===== src/rtl/alu_pkg.sv =====
// Shared types for the sequential ALU: instruction type/op encodings, FSM states and flag layout.
// The multiply path is only built when ALU_MUL_EN is defined.
package alu_pkg;

    typedef enum logic [1:0] {
        A_TYPE = 2'b00,
        M_TYPE = 2'b01,
        R_TYPE = 2'b10,
        B_TYPE = 2'b11
    } instr_type_e;

    typedef enum logic [4:0] {
        OP_ADD  = 5'b00000,
        OP_PASS = 5'b00001,
        OP_OR   = 5'b00010,
        OP_AND  = 5'b00011,
        OP_SUB  = 5'b00100,
        OP_XOR  = 5'b00101,
        OP_SHL  = 5'b00110,
        OP_SHR  = 5'b00111,
        OP_MUL  = 5'b01000
    } alu_op_e;

    typedef enum logic {
        IDLE     = 1'b0,
        MUL_BUSY = 1'b1
    } alu_state_e;

    typedef struct packed {
        logic zero;
        logic neg;
        logic carry;
        logic ovf;
    } alu_flags_t;

endpackage


===== src/rtl/alu_mul_iter.sv =====
// Iterative shift-add multiplier, one multiplier bit per cycle; product holds the low DATA_W bits.
// Instantiated by alu_seq_unit only when ALU_MUL_EN is defined.
module alu_mul_iter #(
    parameter int DATA_W = 16
) (
    input  logic              clk,
    input  logic              rst_n,
    input  logic              start,
    input  logic [DATA_W-1:0] a,
    input  logic [DATA_W-1:0] b,
    output logic              done,
    output logic [DATA_W-1:0] product
);
    localparam int CNT_W = $clog2(DATA_W);

    logic [DATA_W-1:0] mcand_reg;
    logic [DATA_W-1:0] mplier_reg;
    logic [DATA_W-1:0] acc_reg;
    logic [DATA_W-1:0] acc_next;
    logic [CNT_W-1:0]  cnt_reg;
    logic              busy_reg;

    // product is the accumulator after this cycle's step, so it is valid in the same cycle as done
    always_comb begin
        acc_next = mplier_reg[0] ? (acc_reg + mcand_reg) : acc_reg;
        product  = acc_next;
        done     = busy_reg && (cnt_reg == CNT_W'(DATA_W - 1));
    end

    always_ff @(posedge clk or negedge rst_n) begin
        if (!rst_n) begin
            mcand_reg  <= '0;
            mplier_reg <= '0;
            acc_reg    <= '0;
            cnt_reg    <= '0;
            busy_reg   <= 1'b0;
        end else if (start) begin
            mcand_reg  <= a;
            mplier_reg <= b;
            acc_reg    <= '0;
            cnt_reg    <= '0;
            busy_reg   <= 1'b1;
        end else if (busy_reg) begin
            acc_reg    <= acc_next;
            mcand_reg  <= mcand_reg << 1;
            mplier_reg <= mplier_reg >> 1;
            cnt_reg    <= cnt_reg + 1'b1;
            if (done) begin
                busy_reg <= 1'b0;
            end
        end
    end

endmodule


===== src/rtl/alu_seq_unit.sv =====
// Handshaked ALU with registered result and flags; ready/valid on both sides with back-pressure.
// Define ALU_MUL_EN to build the iterative multiplier and the MUL_BUSY state.
module alu_seq_unit
    import alu_pkg::*;
#(
    parameter int DATA_W  = 16,
    parameter int SHAMT_W = $clog2(DATA_W)
) (
    input  logic              clk,
    input  logic              rst_n,
    input  logic              in_valid,
    output logic              in_ready,
    input  logic [15:0]       instr,
    input  logic [DATA_W-1:0] rn,
    input  logic [DATA_W-1:0] rm,
    output logic              out_valid,
    input  logic              out_ready,
    output logic [DATA_W-1:0] rd,
    output logic [3:0]        flags,
    output logic              illegal
);
    instr_type_e        itype;
    alu_op_e            op;
    logic [SHAMT_W-1:0] sh;
    logic [DATA_W:0]    add_full;
    logic [DATA_W:0]    sub_full;
    logic [DATA_W:0]    shl_full;
    logic [DATA_W-1:0]  res;
    logic               res_carry;
    logic               res_ovf;
    logic               res_illegal;
    logic               is_mul;
    alu_flags_t         res_flags;
    logic               accept;
    logic               unused_bits;

    assign itype       = instr_type_e'(instr[15:14]);
    assign op          = alu_op_e'(instr[13:9]);
    assign sh          = rm[SHAMT_W-1:0];
    assign unused_bits = ^instr[8:0];
    assign accept      = in_valid && in_ready;

    always_comb begin
        add_full    = {1'b0, rn} + {1'b0, rm};
        sub_full    = {1'b0, rn} + {1'b0, ~rm} + (DATA_W+1)'(1);
        // the extra top bit catches the last bit shifted out; it stays 0 for sh == 0
        shl_full    = {1'b0, rn} << sh;
        res         = '0;
        res_carry   = 1'b0;
        res_ovf     = 1'b0;
        res_illegal = 1'b0;
        is_mul      = 1'b0;
        if (itype == A_TYPE) begin
            case (op)
                OP_ADD: begin
                    res       = add_full[DATA_W-1:0];
                    res_carry = add_full[DATA_W];
                    res_ovf   = (rn[DATA_W-1] == rm[DATA_W-1]) && (res[DATA_W-1] != rn[DATA_W-1]);
                end
                OP_PASS: res = rn;
                OP_OR:   res = rn | rm;
                OP_AND:  res = rn & rm;
                OP_SUB: begin
                    res       = sub_full[DATA_W-1:0];
                    res_carry = sub_full[DATA_W];
                    res_ovf   = (rn[DATA_W-1] != rm[DATA_W-1]) && (res[DATA_W-1] != rn[DATA_W-1]);
                end
                OP_XOR:  res = rn ^ rm;
                OP_SHL: begin
                    res       = shl_full[DATA_W-1:0];
                    res_carry = shl_full[DATA_W];
                end
                OP_SHR:  res = rn >> sh;
`ifdef ALU_MUL_EN
                OP_MUL:  is_mul = 1'b1;
`endif
                default: res_illegal = 1'b1;
            endcase
        end
        res_flags = '0;
        if (itype == A_TYPE && !res_illegal) begin
            res_flags = '{zero: (res == '0), neg: res[DATA_W-1], carry: res_carry, ovf: res_ovf};
        end
    end

`ifdef ALU_MUL_EN
    alu_state_e        state;
    logic              mul_done;
    logic [DATA_W-1:0] mul_product;

    alu_mul_iter #(.DATA_W(DATA_W)) u_mul (
        .clk     (clk),
        .rst_n   (rst_n),
        .start   (accept && is_mul),
        .a       (rn),
        .b       (rm),
        .done    (mul_done),
        .product (mul_product)
    );

    assign in_ready = (state == IDLE) && (!out_valid || out_ready);
`else
    assign in_ready = !out_valid || out_ready;
`endif

    always_ff @(posedge clk or negedge rst_n) begin
        if (!rst_n) begin
            out_valid <= 1'b0;
            rd        <= '0;
            flags     <= '0;
            illegal   <= 1'b0;
`ifdef ALU_MUL_EN
            state     <= IDLE;
`endif
        end else begin
            if (out_valid && out_ready) begin
                out_valid <= 1'b0;
            end
`ifdef ALU_MUL_EN
            if (accept && is_mul) begin
                state <= MUL_BUSY;
            end else if (accept) begin
                rd        <= res;
                flags     <= res_flags;
                illegal   <= res_illegal;
                out_valid <= 1'b1;
            end else if (state == MUL_BUSY && mul_done) begin
                rd        <= mul_product;
                flags     <= {(mul_product == '0), mul_product[DATA_W-1], 2'b00};
                illegal   <= 1'b0;
                out_valid <= 1'b1;
                state     <= IDLE;
            end
`else
            if (accept) begin
                rd        <= res;
                flags     <= res_flags;
                illegal   <= res_illegal;
                out_valid <= 1'b1;
            end
`endif
        end
    end

endmodule


===== config.mk =====
export PLATFORM = asap7
export DESIGN_NAME = alu_seq_unit
export DESIGN_NICKNAME = d
export VERILOG_FILES = /design/src/rtl/alu_pkg.sv /design/src/rtl/alu_mul_iter.sv /design/src/rtl/alu_seq_unit.sv
export SDC_FILE = /design/constraint.sdc
export NUM_CORES = 1
export LEC_CHECK = 0
export BUFFER_PORTS_ARGS = -buffer_cell BUFx2_ASAP7_75t_R
export CAP_MARGIN = 5
export CORE_MARGIN = 1
export CORE_UTILIZATION = 49
export CORNER = BC
export CTS_CLUSTER_SIZE = 40
export DETAILED_ROUTE_END_ITERATION = 10
export PLACE_DENSITY = 0.73
export SETUP_SLACK_MARGIN = 20.0
export SYNTH_ARGS = -nofsm -noshare
export SYNTH_HDL_FRONTEND = slang
export SYNTH_SLANG_ARGS = --single-unit

===== constraint.sdc =====
# times in ps, capacitances in fF
create_clock -name clk -period 790 [get_ports clk]
set_input_delay 79 -clock clk [delete_from_list [all_inputs] [get_ports clk]]
set_output_delay 79 -clock clk [all_outputs]
set_load 5 [all_outputs]

==> impl_metrics.env, run 1 <==
export IMPL_fin_skew_ps=1.31
export IMPL_cp_start_kind="input pin"
export IMPL_final_layout_size_suffix_gt1_share_pct=41.9
export IMPL_drt_iter0_drc=259
export IMPL_synth_async_reset_ratio_pct=100
export IMPL_clock_latency_ps=39
export IMPL_p_leak_nw=53.5
export IMPL_netlist_top_cells_count="AO21x1 (70), INVx1 (69), BUFx2 (61)"
export IMPL_initial_utilization_pct=49.5
export IMPL_clock_power_share_pct=15.1
export IMPL_worst_slew_pin_slew_ps=181
export IMPL_grt_usage_pct=11.7
export IMPL_num_vias=7422
export IMPL_routabilityCongestion=0.674
export IMPL_rsz0062_at_grt="no"
export IMPL_ys_seq_elements=21
export IMPL_relSlewSlack_pct=43.4
export IMPL_wl_m4_microns=337
export IMPL_synth_most_common_cell="AO21x1"
export IMPL_num_fill_cells=862
export IMPL_die_w_microns=14.8
export IMPL_crit_buf_inv=2
export IMPL_min_from="flags[3]"
export IMPL_outcome="completed"
export IMPL_avgSynthCellArea_sq_um=0.109
export IMPL_max_freq_mhz=1670
export IMPL_grt_start_max_net_pins=55
export IMPL_fin_tns_setup_ps=0
export IMPL_hpwl_mm=1.68
export IMPL_nets=814
export IMPL_dieArea_sq_um=219
export IMPL_worst_endpoint_required_ps=816
export IMPL_p_seq_share_pct=14.0
export IMPL_clkTransAtPathRegs_ps=17
export IMPL_slowest_delay_ps=99
export IMPL_ctsHoldBuffers=0
export IMPL_yosysSeqAreaShare_pct=9.94
export IMPL_drc=0
export IMPL_grt_remaining_overflow=0
export IMPL_power_density_nw_per_um2=2370
export IMPL_cts_setup_buffers=0
export IMPL_endpoint_kind="flop"
export IMPL_p_sw_mw=0.0919
export IMPL_io_pins=75
export IMPL_drv_cap=0
export IMPL_first_global_vias=6520
export IMPL_yosysUniqueCellTypes=43
export IMPL_worstSetupPathType="in2reg"
export IMPL_p_sw_share_pct=46.2
export IMPL_yosys_area_top_type_share_pct=9.94
export IMPL_dr_pass1_iters=4
export IMPL_clock_path_buffers=2
export IMPL_r2r_start="out_valid"
export IMPL_synth_ff_type="DFFASRHQNx1"
export IMPL_htreeDepth=1
export IMPL_slew_viol_final=0
export IMPL_cts_tree="done"
export IMPL_diodes=0
export IMPL_setup_viol=0
export IMPL_combinationalPowerShare_pct=70.9
export IMPL_slowest_stage="INVx1"
export IMPL_io_buffer_count=65
export IMPL_wl_m2_microns=679
export IMPL_yosys_area_top_type="DFFASRHQNx1"
export IMPL_intPower_mw=0.107
export IMPL_clock_sinks=21
export IMPL_vias_per_cell=8.72
export IMPL_hold_viol=0
export IMPL_numCtsBuffers=3
export IMPL_path_cells="BUFx2 > INVx1 > AO22x1 > OR3x1 > AND3x1 > AOI211x1 > OA31x2 > FAx1 > AO22x1 > OR4x1 > OR4x1 > OR5x1 > OR5x1 > OR5x1 > OAI22x1"
export IMPL_wl_per_cell_microns=2.50
export IMPL_worst_ep_arrival_time_ps=623
export IMPL_synth_area_leaders="DFFASRHQNx1 (9.9%), AO21x1 (7.6%), OA211x2 (7.4%)"
export IMPL_core_area_sq_um=162
export IMPL_post_cts_resize_count=0
export IMPL_drt_total_wl_mm=2.12
export IMPL_ys_warn_count=1
export IMPL_fp_row_count=47
export IMPL_cts_root_buf="BUFx4"
export IMPL_worst_path_most_repeated_cell="OR5x1"
export IMPL_syn_inst=733
export IMPL_finalCritPeriodShare_pct=75.7
export IMPL_path_max_fanout=54
export IMPL_period_needed_ps=598
export IMPL_hold_path_class="reg2reg"
export IMPL_fin_hold_ws_ps=40.9
export IMPL_crit_family="simple AND/OR/NAND/NOR gates"
export IMPL_cp_startpoint="rm[1]"
export IMPL_syn_area_sq_um=80.1
export IMPL_wl_m3_mm=1.05
export IMPL_syn2layout_area_growth_pct=4.83
export IMPL_die_h_microns=14.8
export IMPL_ir_worst_vdd_mv=0.749
export IMPL_antenna_left=0
export IMPL_grt_pass1_wl_mm=3.27
## power by group through the flow
stage	clock (mW)	combinational [mW]	sequential, mW
floorplan	0	0.122	0.0285
global placement	0	0.138	0.0285
detailed placement	0	0.139	0.0285
CTS	0.0302	0.140	0.0278
global route	0.0310	0.146	0.0278
finish	0.0300	0.141	0.0278
## cell families (layout without fill, tap and decap cells)
family,Yosys count,count (layout),share of synthesized area [%]
xor+xnor,26,26,5.21
simple gates,254,254,29.6
compound gates,274,274,41.0
other cells,1,21,0.0546
buf+inv,135,139,10.2
flops,21,21,9.94
fa+ha+maj,22,22,3.97
## final timing paths
path | endpoint | slack [ps] | cells after the start
min | flags[3] | 41 | 1
max in group asynchronous | rd[8] | 730 | 1
max | flags[3] | 192 | 15
max reg2reg | flags[3] | 506 | 9
min in group asynchronous | flags[2] | 47 | 1
min reg2reg | flags[3] | 41 | 1
## final cells by class
class / instances / area [sq um] / area share, %
Tie cell: 21 / 0.919 / 1.09
Inverter: 69 / 3.02 / 3.60
Sequential cell: 21 / 7.96 / 9.49
Clock buffer: 4 / 0.539 / 0.643
Tap cell: 94 / 2.74 / 3.27
Multi-Input combinational cell: 576 / 63.9 / 76.2
Timing Repair Buffer: 66 / 4.83 / 5.75
## routing by layer
metal  part of all wire [%]  GRT usage, %  vias up
M4                       16          2.66       68
M5                      2.6          2.15        0
M6                        0             0        0
M2                       32          26.7     3951
M7                        0             0        -
M3                       49          24.6      703
M1                        -             -     2700
## per-stage QoR
| step | worst slack (ps) | utilization, % | instances | cell area (sq um) | power (mW) |
|---|---|---|---|---|---|
| final | 192 | 51.9 | 851 | 83.9 | 0.199 |
| after CTS | 200 | 51.9 | 851 | 83.9 | 0.198 |
| after detailed placement | 160 | 51.6 | 847 | 83.4 | 0.168 |
| after global placement | 168 | 51.6 | 847 | 83.4 | 0.166 |
| after floorplan | 303 | - | 753 | 80.9 | 0.150 |
| after global routing | 176 | 51.9 | 851 | 83.9 | 0.205 |
## layout by cell type (no fill, tap or decap), types with 9 or more instances in the layout
| cell type | n |
|---|---|
| NOR2x1 | 18 |
| XNOR2x2 | 12 |
| OR4x1 | 13 |
| AO221x1 | 20 |
| AO21x1 | 70 |
| TIEHIx1 | 21 |
| AND2x2 | 60 |
| OR2x2 | 27 |
| BUFx2 | 65 |
| NOR3x1 | 9 |
| OR3x1 | 32 |
| AO32x1 | 9 |
| AND4x1 | 13 |
| AO22x1 | 9 |
| OA211x2 | 51 |
| OAI21x1 | 17 |
| OA21x2 | 40 |
| AND3x1 | 29 |
| AOI21x1 | 17 |
| NAND2x1 | 41 |
| DFFASRHQNx1 | 21 |
| XOR2x2 | 14 |
| INVx1 | 69 |
| MAJx2 | 18 |
## state kept, by name (all words and copies together) (netlist names)
register and cells:
flags 4, illegal 1, out_valid 1, rd 15
(Power assumes the default switching activity.)
==> run 2, diff against run 1 <==
--- a/config.mk
+++ b/config.mk
@@ -12,7 +12,7 @@
 export CORNER = BC
 export CTS_CLUSTER_SIZE = 40
 export DETAILED_ROUTE_END_ITERATION = 10
-export PLACE_DENSITY = 0.73
+export PLACE_DENSITY = 0.75
 export SETUP_SLACK_MARGIN = 20.0
 export SYNTH_ARGS = -nofsm -noshare
 export SYNTH_HDL_FRONTEND = slang
==> constraint.sdc (replaced) <==
# times in ps, capacitances in fF
create_clock -name clk -period 510 [get_ports clk]
set_input_delay 51 -clock clk [delete_from_list [all_inputs] [get_ports clk]]
set_output_delay 51 -clock clk [all_outputs]
set_load 5 [all_outputs]
==> run 2 against run 1 <==
Wire length fell by 1.3%. Total power rose by 56%. Clock skew fell by 0.41 ps. Final area rose by 1.4%. Final cell count rose by 1.5%. Core utilization rose by 0.70 points. Critical path depth rose by 1. Setup slack got worse by 120 ps. Global-route usage fell by 0.23 points. Register-to-register slack got worse by 280 ps.
==> impl_metrics.env, run 2 (synthesized netlist as in run 1, its figures left out) <==
export IMPL_outcome="completed"
export IMPL_worstSetupPathType="in2reg"
export IMPL_utilization_pct=52.6
export IMPL_die_h_microns=14.8
export IMPL_dr_pass1_iters=4
export IMPL_power_density_nw_per_um2=3640
export IMPL_antenna_left=0
export IMPL_slew_viol_final=0
export IMPL_clock_power_share_pct=14.9
export IMPL_p_leak_nw=54.4
export IMPL_worst_endpoint_required_ps=535
export IMPL_io_pins=75
export IMPL_fin_skew_ps=0.900
export IMPL_clkTransAtPathRegs_ps=17
export IMPL_fp_row_count=47
export IMPL_max_freq_mhz=2300
export IMPL_fin_area_sq_um=85.1
export IMPL_combinationalPowerShare_pct=71.2
export IMPL_nets=827
export IMPL_cp_start_kind="input pin"
export IMPL_wl_per_cell_microns=2.43
export IMPL_finalCritPeriodShare_pct=85.1
export IMPL_drc=0
export IMPL_largest_register="rd"
export IMPL_final_common_cell="AO21x1"
export IMPL_grt_usage_pct=11.4
export IMPL_post_cts_resize_count=0
export IMPL_worst_ep_arrival_time_ps=459
export IMPL_num_fill_cells=926
export IMPL_routabilityCongestion=0.686
export IMPL_relSlewSlack_pct=60.9
export IMPL_p_sw_mw=0.142
export IMPL_final_cell_mix="AO21x1 (70), INVx1 (69), BUFx2 (65)"
export IMPL_dpl_cell_area_sq_um=84.5
export IMPL_p_seq_share_pct=13.9
export IMPL_syn2layout_area_growth_pct=6.25
export IMPL_io_buffer_count=65
export IMPL_setup_viol=0
export IMPL_fin_tns_setup_ps=0
export IMPL_cts_root_buf="BUFx4"
export IMPL_hold_viol=0
export IMPL_largest_register_ffs=15
export IMPL_clock_path_buffers=2
export IMPL_endpoint_kind="flop"
export IMPL_path_max_fanout=12
export IMPL_grt_start_max_net_pins=51
export IMPL_period_needed_ps=434
export IMPL_initial_utilization_pct=49.5
export IMPL_p_sw_share_pct=46.0
export IMPL_core_area_sq_um=162
export IMPL_cts_setup_buffers=0
export IMPL_reg_top3="rd: 15 flops, flags: 4 flops"
export IMPL_drt_iter0_drc=342
export IMPL_drt_total_wl_mm=2.10
export IMPL_ir_worst_vdd_mv=1.05
export IMPL_final_layout_size_suffix_gt1_share_pct=42.9
export IMPL_clock_sinks=21
export IMPL_diodes=0
export IMPL_intPower_mw=0.167
export IMPL_grt_pass1_wl_mm=3.19
export IMPL_hpwl_mm=1.67
export IMPL_numCtsBuffers=3
export IMPL_vias_per_cell=8.41
export IMPL_drv_cap=0
export IMPL_htreeDepth=1
export IMPL_ctsHoldBuffers=0
export IMPL_clock_latency_ps=38
export IMPL_num_vias=7265
export IMPL_hold_path_class="in2async"
export IMPL_first_global_vias=6332
export IMPL_grt_remaining_overflow=0
export IMPL_worst_slew_pin_slew_ps=125
export IMPL_cts_tree="done"
export IMPL_dieArea_sq_um=219
export IMPL_rsz0062_at_grt="no"
export IMPL_die_w_microns=14.8
## run 2: cell types whose count changed in the layout (fill, tap and decap cells not counted)
cell | before | now
BUFx3 | 1 | 14
## run 2: area by class of cell
cell class / instances / area (sq um) / area share [%]
sequential: 21 / 7.96 / 9.36
multi-input combinational: 576 / 63.9 / 75.1
tap: 94 / 2.74 / 3.22
inverter: 69 / 3.02 / 3.55
tie: 21 / 0.919 / 1.08
timing repair buffer: 79 / 5.96 / 7.01
clock buffer: 4 / 0.539 / 0.634
## run 2: worst paths after layout
path                            startpoint        end  slack [ps]  cells after the start
max in group asynchronous            rst_n      rd[9]         477                      1
worst max-delay path                 rn[3]   flags[3]          76                     16
min in group clk                  in_valid  out_valid          26                      3
worst min register to register    flags[3]   flags[3]          39                      1
worst max register to register   out_valid   flags[3]         225                      9
worst min-delay path                 rst_n   flags[2]          18                      1
## run 2: routing by layer
| metal | wire length, microns | vias to the layer above | global-route usage (%) |
|---|---|---|---|
| M3 | 1010 | 621 | 23.3 |
| M2 | 721 | 3861 | 27.8 |
| M1 | - | 2726 | - |
| M5 | 55 | 0 | 1.83 |
| M7 | 0 | - | 0 |
| M4 | 315 | 57 | 2.10 |
| M6 | 0 | 0 | 0 |
## run 2: power groups by stage
stage | clock [mW] | sequential, mW | combinational, mW
after CTS | 0.0462 | 0.0431 | 0.218
after floorplan | 0 | 0.0441 | 0.189
after global routing | 0.0475 | 0.0431 | 0.228
after detailed placement | 0 | 0.0442 | 0.218
after global placement | 0 | 0.0441 | 0.217
final | 0.0461 | 0.0430 | 0.221
## run 2: through the flow
stage          hold slack (ps)  power, mW  worst slack, ps  std cells
2_1_floorplan             34.1      0.233             50.8        753
3_3_place_gp              38.8      0.261             41.1        860
3_5_place_dp              39.1      0.262             40.2        860
4_1_cts                   19.3      0.308             80.0        864
5_1_grt                   20.2      0.319             66.9        864
6_report                  18.1      0.310             75.9        864
## run 2: critical path, cell delays in order
cell and delay [ps]:
BUFx2 23, XOR2x2 36, AND4x1 24, AOI221x1 18, OAI21x1 26, AOI21x1 11, MAJx2 21, MAJx2 24
FAx1 28, AO22x1 22, OR4x1 29, OR4x1 27, OR5x1 34, OR5x1 33, OR5x1 34, OAI22x1 12
